### src/rtl/rx_fifo_axis_pkg.sv
// Shared types, default sizes and helpers for the receive-FIFO AXI-Stream self-test.
package rx_fifo_axis_pkg;

  typedef enum logic [1:0] {
    IDLE = 2'd0,
    RUN  = 2'd1,
    DONE = 2'd2
  } state_e;

  localparam int unsigned DEF_DATA_WIDTH = 32;
  localparam int unsigned DEF_FIFO_DEPTH = 16;
  localparam int unsigned DEF_NUM_WORDS  = 64;

  // Word counters cover up to 2^16-1 words per transaction
  localparam int unsigned CNT_W = 16;

  // Pointer width: one extra MSB distinguishes full from empty
  function automatic int unsigned ptr_width(input int unsigned depth);
    return 32'($clog2(depth) + 1);
  endfunction

endpackage

### src/rtl/rx_fifo_axis_top_fifo.sv
// Register-array AXI-Stream FIFO carrying data plus tlast, with synchronous flush.
module axis_fifo
  import rx_fifo_axis_pkg::*;
#(
  parameter int unsigned DATA_WIDTH = DEF_DATA_WIDTH,
  parameter int unsigned FIFO_DEPTH = DEF_FIFO_DEPTH
) (
  input  logic                  clk,
  input  logic                  rst_n,
  input  logic                  flush,
  input  logic [DATA_WIDTH-1:0] s_tdata,
  input  logic                  s_tlast,
  input  logic                  s_tvalid,
  output logic                  s_tready,
  output logic [DATA_WIDTH-1:0] m_tdata,
  output logic                  m_tlast,
  output logic                  m_tvalid,
  input  logic                  m_tready
);

  localparam int unsigned PTR_W  = ptr_width(FIFO_DEPTH);
  localparam int unsigned ADDR_W = PTR_W - 1;

  logic [DATA_WIDTH:0] mem_q [FIFO_DEPTH];
  logic [PTR_W-1:0]    wr_ptr_q, wr_ptr_d;
  logic [PTR_W-1:0]    rd_ptr_q, rd_ptr_d;
  logic                full_c;
  logic                empty_c;
  logic                wr_en_c;
  logic                rd_en_c;

  // Full when the wrap bits differ and the address bits match
  assign full_c  = (wr_ptr_q[PTR_W-1] != rd_ptr_q[PTR_W-1]) &&
                   (wr_ptr_q[ADDR_W-1:0] == rd_ptr_q[ADDR_W-1:0]);
  assign empty_c = (wr_ptr_q == rd_ptr_q);

  assign s_tready = ~full_c;
  assign m_tvalid = ~empty_c;
  assign {m_tlast, m_tdata} = mem_q[rd_ptr_q[ADDR_W-1:0]];

  assign wr_en_c = s_tvalid & ~full_c;
  assign rd_en_c = m_tvalid & m_tready;

  // Pointer next-state: flush empties the FIFO, otherwise advance on handshakes
  always_comb begin
    wr_ptr_d = wr_ptr_q;
    rd_ptr_d = rd_ptr_q;
    if (flush) begin
      wr_ptr_d = '0;
      rd_ptr_d = '0;
    end else begin
      if (wr_en_c) wr_ptr_d = wr_ptr_q + PTR_W'(1);
      if (rd_en_c) rd_ptr_d = rd_ptr_q + PTR_W'(1);
    end
  end

  // Pointer registers
  always_ff @(posedge clk or negedge rst_n) begin
    if (!rst_n) begin
      wr_ptr_q <= '0;
      rd_ptr_q <= '0;
    end else begin
      wr_ptr_q <= wr_ptr_d;
      rd_ptr_q <= rd_ptr_d;
    end
  end

  // Storage write; contents need no reset since the pointers gate visibility
  always_ff @(posedge clk) begin
    if (wr_en_c && !flush) begin
      mem_q[wr_ptr_q[ADDR_W-1:0]] <= {s_tlast, s_tdata};
    end
  end

endmodule

### src/rtl/rx_fifo_axis_top.sv
// Self-test top: start edge detector, control FSM, incrementing stream source and checking sink.
module rx_fifo_axis_top
  import rx_fifo_axis_pkg::*;
#(
  parameter int unsigned DATA_WIDTH  = DEF_DATA_WIDTH,
  parameter int unsigned FIFO_DEPTH  = DEF_FIFO_DEPTH,
  parameter int unsigned NUM_WORDS   = DEF_NUM_WORDS,
  parameter int unsigned START_VALUE = 1,
  parameter int unsigned THROTTLE    = 1
) (
  input  logic clk,
  input  logic rst_n,
  input  logic init_axi_txn,
  output logic compare_done,
  output logic error_out
);

  localparam logic [CNT_W-1:0]      WORDS    = CNT_W'(NUM_WORDS);
  localparam logic [CNT_W-1:0]      LAST_IDX = CNT_W'(NUM_WORDS - 1);
  localparam logic [DATA_WIDTH-1:0] START_W  = DATA_WIDTH'(START_VALUE);

  state_e                state_q, state_d;
  logic                  init_q;
  logic                  start_c;
  logic                  flush_c;
  logic [CNT_W-1:0]      tx_cnt_q, tx_cnt_d;
  logic [CNT_W-1:0]      rx_cnt_q, rx_cnt_d;
  logic                  tog_q, tog_d;
  logic                  done_q, done_d;
  logic                  err_q, err_d;

  logic                  src_tvalid;
  logic                  src_tready;
  logic                  src_tlast;
  logic [DATA_WIDTH-1:0] src_tdata;
  logic [DATA_WIDTH-1:0] m_tdata;
  logic                  m_tlast;
  logic                  m_tvalid;
  logic                  m_tready;
  logic                  src_fire_c;
  logic                  rx_fire_c;
  logic                  rx_is_last_c;

  // A held request produces a single start pulse
  assign start_c = init_axi_txn & ~init_q;

  // Request history for edge detection
  always_ff @(posedge clk or negedge rst_n) begin
    if (!rst_n) init_q <= 1'b0;
    else        init_q <= init_axi_txn;
  end

  // Source: incrementing words straight from the registered counter, so stable while stalled
  assign src_tvalid = (state_q == RUN) && (tx_cnt_q < WORDS);
  assign src_tdata  = START_W + DATA_WIDTH'(tx_cnt_q);
  assign src_tlast  = (tx_cnt_q == LAST_IDX);
  assign src_fire_c = src_tvalid & src_tready;

  // Sink: ready every cycle, or on alternate cycles to back up the FIFO
  assign m_tready     = (state_q == RUN) && ((THROTTLE == 0) || tog_q);
  assign rx_fire_c    = m_tvalid & m_tready;
  assign rx_is_last_c = (rx_cnt_q == LAST_IDX);

  // A new run empties whatever a previous run may have left behind
  assign flush_c = start_c && (state_q != RUN);

  axis_fifo #(
    .DATA_WIDTH (DATA_WIDTH),
    .FIFO_DEPTH (FIFO_DEPTH)
  ) u_fifo (
    .clk      (clk),
    .rst_n    (rst_n),
    .flush    (flush_c),
    .s_tdata  (src_tdata),
    .s_tlast  (src_tlast),
    .s_tvalid (src_tvalid),
    .s_tready (src_tready),
    .m_tdata  (m_tdata),
    .m_tlast  (m_tlast),
    .m_tvalid (m_tvalid),
    .m_tready (m_tready)
  );

  // Next-state: run control, counters, throttle toggle and sticky result flags
  always_comb begin
    state_d  = state_q;
    tx_cnt_d = tx_cnt_q;
    rx_cnt_d = rx_cnt_q;
    tog_d    = tog_q;
    done_d   = done_q;
    err_d    = err_q;
    unique case (state_q)
      IDLE, DONE: begin
        if (start_c) begin
          state_d  = RUN;
          tx_cnt_d = '0;
          rx_cnt_d = '0;
          tog_d    = 1'b0;
          done_d   = 1'b0;
          err_d    = 1'b0;
        end
      end
      RUN: begin
        tog_d = ~tog_q;
        if (src_fire_c) tx_cnt_d = tx_cnt_q + CNT_W'(1);
        if (rx_fire_c) begin
          if (m_tdata != START_W + DATA_WIDTH'(rx_cnt_q)) err_d = 1'b1;
          if (m_tlast != rx_is_last_c)                    err_d = 1'b1;
          rx_cnt_d = rx_cnt_q + CNT_W'(1);
          if (rx_is_last_c)            done_d  = 1'b1;
          // A corrupted tlast still must not leave the FSM stuck in RUN
          if (m_tlast || rx_is_last_c) state_d = DONE;
        end
      end
      default: state_d = IDLE;
    endcase
  end

  // State and datapath registers
  always_ff @(posedge clk or negedge rst_n) begin
    if (!rst_n) begin
      state_q  <= IDLE;
      tx_cnt_q <= '0;
      rx_cnt_q <= '0;
      tog_q    <= 1'b0;
      done_q   <= 1'b0;
      err_q    <= 1'b0;
    end else begin
      state_q  <= state_d;
      tx_cnt_q <= tx_cnt_d;
      rx_cnt_q <= rx_cnt_d;
      tog_q    <= tog_d;
      done_q   <= done_d;
      err_q    <= err_d;
    end
  end

  assign compare_done = done_q;
  assign error_out    = err_q;

endmodule

### config.mk
export PLATFORM = asap7
export DESIGN_NAME = rx_fifo_axis_top
export DESIGN_NICKNAME = d
export VERILOG_FILES = /design/src/rtl/rx_fifo_axis_pkg.sv /design/src/rtl/rx_fifo_axis_top_fifo.sv /design/src/rtl/rx_fifo_axis_top.sv
export SDC_FILE = /design/constraint.sdc
export NUM_CORES = 1
export LEC_CHECK = 0
export BUFFER_PORTS_ARGS = -buffer_cell BUFx2_ASAP7_75t_R
export CAP_MARGIN = 20
export CORE_MARGIN = 1
export CORE_UTILIZATION = 63
export CORNER = TC
export DETAILED_ROUTE_END_ITERATION = 10
export PLACE_DENSITY = 0.93
export SLEW_MARGIN = 0
export SYNTH_ARGS = -nofsm -noshare
export SYNTH_HDL_FRONTEND = slang
export SYNTH_SLANG_ARGS = --single-unit
### constraint.sdc
# times in ps, capacitances in fF
create_clock -name clk -period 545 [get_ports clk]
set_input_delay 27.25 -clock clk [delete_from_list [all_inputs] [get_ports clk]]
set_output_delay 27.25 -clock clk [all_outputs]
set_load 1 [all_outputs]
## Word level (Yosys, flattened, before mapping)

Memories as Yosys holds them, arrays and structs flattened.
Cells that the tools add are included.

- Register bits after elaboration: 48
- Bits in writable memories: 288
- Logic and storage cells: 82
- Memories kept: 1

- Add/sub/neg operators: 6
- Magnitude comparators: 1
- Equal/unequal tests: 16
- Muxes and demuxes: 24
- Bitwise gates (word level): 7
- Reductions and logical operators: 18

Memory list:

| memory | words | width | read ports | clocked after Yosys merged registers in | wr ports | line | text |
|---|---|---|---|---|---|---|---|
| u_fifo.mem_q | 16 | 18 | 1 | 0 | 1 | rx_fifo_axis_top_fifo.sv:24 | `logic [DATA_WIDTH:0] mem_q [FIFO_DEPTH];` |

Operators by type and width:

| operator | number |
|---|---|
| 16-bit one-hot mux with 2 select lines | 2 |
| 16-bit two-way mux | 3 |
| 1-bit by 16-bit adder with 17-bit output, first input constant | 2 |
| 16-bit by 1-bit adder with 16-bit output, second input constant | 2 |
| 16-bit by 6-bit == test with 1-bit output, second input constant | 2 |
| 32-bit by 17-bit != test with 1-bit output | 1 |
| 5-bit two-way mux | 4 |
| 16-bit by 7-bit less-than comparator with 1-bit output, second input constant | 1 |
| 5-bit by 1-bit adder with 5-bit output, second input constant | 2 |
| 3-bit AND reduction | 3 |
| 1-bit two-way mux | 8 |
| 4-bit AND reduction | 2 |
| 2-bit two-way mux | 3 |
| 2-bit by 1-bit != test with 1-bit output, second input constant | 3 |
| 2-bit != test, second input constant | 3 |
| 1-bit one-hot mux with 2 select lines | 3 |
| 2-bit nonzero test | 3 |
| 5-bit == test | 1 |
| 1-bit logical AND | 5 |
| 4-bit == test | 1 |
| 1-bit inverter | 4 |
| 2-bit one-hot mux with 2 select lines | 1 |
| 1-bit bitwise AND | 3 |
| 3-bit by 1-bit != test with 1-bit output, second input constant | 1 |
| 8 further kinds | 9 |

## Depth between registers and ports, before layout

- Depth after elaboration: 7
- Mapped depth: 12
- Gate-level depth less buffers: 9

## Modules after synthesis

A second synthesis with hierarchy kept.

- Cells, all modules: 3325
- Area, all modules: 428.637 um^2

By module, submodules not included:

| module | times used | cells each | area each (um^2) | seq. area each (um^2) |
|---|---|---|---|---|
| axis_fifo | 1 | 3036 | 388.907 | 157.756 |
| rx_fifo_axis_top | 1 | 289 | 39.730 | 14.405 |

## Worst setup path before layout

No wires, ideal clock.

- Kind: register -> register
- From: register rx_cnt_q[2]
- To: register err_q, in the netlist error_out
- Library setup time: 8.4 ps
- Arrival time: 435.6 ps
- Required time: 536.6 ps
- Setup slack: 101.0 ps
- Cell stages (with the launch flop): 11
- Buffers on the path: 1
- Clock period less this slack: 444.0 ps
- Path through: DFFASRHQNx1 OR4x1 BUFx6f OR4x1 OR5x1 OR3x1 AO221x1 OA211x2 OR3x1 OR5x1 AO21x2

- Longest elaborated chain between the ends: 5
- Elaborated cells on any way between the ends: 9

Ends and longest elaborated chain:

| item | line | text |
|---|---|---|
| from (decl) | rx_fifo_axis_top.sv:27 | `logic [CNT_W-1:0] rx_cnt_q, rx_cnt_d;` |
| from (signal assigned) | rx_fifo_axis_top.sv:131 | `rx_cnt_q <= rx_cnt_d;` |
| branches (longest 5 deep; another with 1-bit by 16-bit adder with 17-bit output) | - |  |
| to (signal assigned) | rx_fifo_axis_top.sv:134 | `err_q <= err_d;` |
| to (decl) | rx_fifo_axis_top.sv:30 | `logic err_q, err_d;` |

Several ways; the timed one is not identified. The select of a mux whose other input is x is not followed.
A chain may end at the register's enable or synchronous reset.

## Worst setup path in the final report

- From: register u_fifo.rd_ptr_q[0]
- To: register err_q, in the netlist error_out

- Longest elaborated chain between the ends: 5
- Elaborated cells on any way between the ends: 12

Ends and longest elaborated chain:

| item | line | text |
|---|---|---|
| from (decl) | rx_fifo_axis_top_fifo.sv:26 | `logic [PTR_W-1:0] rd_ptr_q, rd_ptr_d;` |
| from (signal assigned) | rx_fifo_axis_top_fifo.sv:64 | `rd_ptr_q <= rd_ptr_d;` |
| branches (longest 5 deep; another with memory 16 x 18 bit) | - |  |

Several ways; the timed one is not identified. The select of a mux whose other input is x is not followed.

==> metrics.md <==
| Metric | Value |
|---|---|
| Status | `finished, violations left` |
| Failing checks | `slew limit, setup timing` |
| Fill count | `between 1500 and 2000` |
| M3 WL | `2200 µm` |
| Vias in the first global route | `12905` |
| 1st-pass router iterations | `4` |
| Crit path DAT | `approximately 660 ps` |
| Hold Path Class | `input port to asynchronous set/reset pin` |
| Leakage | `approximately 200 nW` |
| Fin crit share | `103%` |
| Total track usage | `around an eighth` |
| Die area | `around 430 µm²` |
| Gpl congestion | `slightly above 0.6` |
| DR WL M4 | `579 µm` |
| Num Clock Sinks | `336` |
| PnR worst setup slack | `-16.7 ps` |
| Detail Placement HPWL | `2890 µm` |
| Worst-Skew Late Latency | `99 ps` |
| CTS buffer count | `39` |
| Initial core utilization | `63.5%` |
| Antenna diodes | `0` |
| Final hold violation count | `0` |
| Warnings from Yosys | `1` |
| Final Hold Slack | `14.6 ps` |
| CTS tree | `done` |
| M4 usage | `under 10%` |
| Maximum vdd drop | `between 5000 and 6000 µV` |
| Post-CTS Resized | `0` |
| M2 Usage GRT | `between 20 and 30%` |
| Setup WS pre-CTS | `62.6 ps` |
| CP Capture Type | `flip-flop` |
| Setup TNS Final | `-16.7 ps` |
| Core area | `348 µm²` |
| Largest net degree at the start of global routing | `~140` |
| I/O Buffers | `4` |
| Vias | `between 10000 and 15000` |
| Max cap viols | `0` |
| Final layout net count | `1646` |
| DR iter-0 viols | `between 300 and 400` |
| Layout cell share with drive strength beyond 1 | `28.6%` |
| Most frequent cells in the layout | `288 x DFFHQNx1, 204 x NOR2x1, 145 x NAND2x1` |
| First-pass GRT wire length | `6740 µm` |
| RSZ-0062 raised after global routing | `false` |
| Register cell area after layout | `102 µm²` |
| Overflow after GRT | `0` |
| Synthesized instance count | `1634` |
| Placed insts | `around 1700` |
| Achievable Freq | `1780 MHz` |
| Yosys reg bits | `336` |
| Syn avg cell area | `between 0.1 and 0.15 µm²` |
| Root buf cell | `BUFx4` |
| Total power | `3.19 mW` |
| Final design area excluding fillers | `between 200 and 250 µm²` |
| Routed length per instance | `roughly 2.4 µm` |
| Num rows | `69` |
| Core Util, Final | `between 60% and 70%` |
| PwrDens | `13800 nW/µm²` |
| Gr busiest metal | `M2` |
| Worst Path Max Fanout | `approximately 140` |
| Req. time, crit path | `640 ps` |
| Routed M2 length | `around 1500 µm` |
| Routed Antenna Nets | `0` |
| Worst slew pin tran | `~350 ps` |
| R2R depth | `9` |
| Count of final setup violators | `1` |
| Skew final | `roughly 8.0 ps` |
| Multi-input gate area | `around 100 µm²` |
| Worst Setup Path Type | `flip-flop to flip-flop` |
| Seq/Total Area, Yosys | `about 46%` |
| Final Max Tran Viols | `38` |
| Final wirelength | `around 4400 µm` |
| # DRC | `0` |
| I/O pins | `5` |
| GR Layer Usage M3 | `25.6%` |
| Tmin final | `between 500 and 600 ps` |
| Max Root-Sink Buffers | `3` |
| Via density | `~8` |
| Commonest non-fill, non-tap cell in the layout | `DFFHQNx1` |
| DIE HEIGHT | `around 21 µm` |
| Htree depth | `2` |
| Layout area overhead | `4.76%` |
| Rel. slew slack | `-7.98%` |
| Non-filler cells in the finished layout | `~1800` |
| Clk pin slew, worst setup/hold paths | `roughly 17 ps` |
| Yosys cell types | `39` |
| Synthesized area | `221 µm²` |
| Crit start category | `flip-flop` |
| Placed Area | `between 200 and 250 µm²` |
| Die width | `20.7 µm` |
-- cells in the mapped netlist --
master | number | share of area (%)
INVx2 | 1 | 0.026
AO22x1 | 9 | 0.53
AND3x1 | 28 | 1.1
NAND2x1 | 145 | 5.7
NOR3x1 | 4 | 0.29
OAI21x1 | 30 | 1.6
OR3x1 | 46 | 1.8
XOR2x2 | 10 | 0.73
AOI21x1 | 27 | 1.4
AO211x2 | 9 | 0.95
DFFASRHQNx1 | 48 | 8.2
AO21x1 | 141 | 5.6
XNOR2x2 | 18 | 1.3
BUFx3 | 1 | 0.040
OR4x2 | 1 | 0.053
AO222x2 | 1 | 0.079
AND5x1 | 1 | 0.053
AOI211x1 | 9 | 0.71
NOR2x1 | 204 | 8.1
AOI22x1 | 1 | 0.066
BUFx2 | 113 | 3.7
AND2x2 | 133 | 5.3
OA211x2 | 104 | 5.5
DFFHQNx1 | 288 | 38
OA33x2 | 13 | 0.86
AO221x1 | 5 | 0.33
BUFx6f | 2 | 0.13
NAND3x1 | 3 | 0.22
INVx1 | 126 | 2.5
AO33x2 | 2 | 0.13
AND4x1 | 11 | 0.51
OR5x1 | 3 | 0.16
TIEHIx1 | 1 | 0.020
OA21x2 | 45 | 2.1
OR2x2 | 34 | 1.3
OR4x1 | 13 | 0.60
AO32x1 | 2 | 0.11
OA31x2 | 1 | 0.099
AO21x2 | 1 | 0.046
-- sequential cells by signal (all words and copies together) (netlist names) --
name / count
tx_cnt_q: 16
compare_done: 1
rx_cnt_q: 16
u_fifo.wr_ptr_q: 5
u_fifo.mem_q: 288
error_out: 1
tog_q: 1
state_q: 2
u_fifo.rd_ptr_q: 5
init_q: 1
-- path summary, 6_finish.rpt --
check	from	to	slack [ps]
setup / recovery	u_fifo.rd_ptr_q[0]	error_out	-17
hold / removal	rst_n	rx_cnt_q[1]	15
setup reg to reg	u_fifo.rd_ptr_q[0]	error_out	-17
hold reg to reg	u_fifo.mem_q[0][17]	u_fifo.mem_q[0][17]	53
max in group asynchronous	rst_n	tx_cnt_q[3]	479
min in group clk	init_axi_txn	init_q	22
-- report_power, final --
| part | internal [mW] | leakage, nW | total (mW) | switching, mW |
|---|---|---|---|---|
| registers | 1.12 | 70.6 | 1.30 | 0.187 |
| clock network | 0.306 | 12.0 | 0.560 | 0.254 |
| logic | 0.668 | 120 | 1.32 | 0.656 |
| total | 2.09 | 203 | 3.19 | 1.10 |
-- worst max-delay path, stage by stage, from the launching register on --
cell and delay [ps]:
DFFASRHQNx1 69, BUFx10 40, OA211x2 117, OA33x2 44, NAND2x1 27, XNOR2x2 41, AND2x2 20, OA31x2 24
OR5x1 46, AO21x2 25
-- cell families after synthesis --
kind of cell	Yosys count	synth area share, %
xor gates and xnor gates	28	2.03
and+or+nand+nor	626	25.2
DFF	336	46.2
buffers and inverters	243	6.42
AOI/OAI and AO/OA	400	20.1
other	1	0.0198
-- routing by layer --
metal | share of wire (%) | up-vias
M1 | - | 5391
M2 | 34 | 7854
M3 | 50 | 1079
M4 | 13 | 102
M5 | 2.3 | 4
M6 | 0.023 | 0
M7 | 0 | -
-- layout make-up --
class	instances	area share (%)
multi-input combinational	1054	45.2
sequential	336	44.1
clock buffer	65	3.94
inverter	127	2.41
tap	138	1.74
timing repair buffer	37	1.60
tie	48	0.907
clock inverter	3	0.0945
-- what timing repair did --
action                                 CTS  global route
endpoints found under the hold margin   51             6
setup buffers                            0             0
hold buffers                             6             2
No activity file was read; power rests on OpenSTA's default activity.
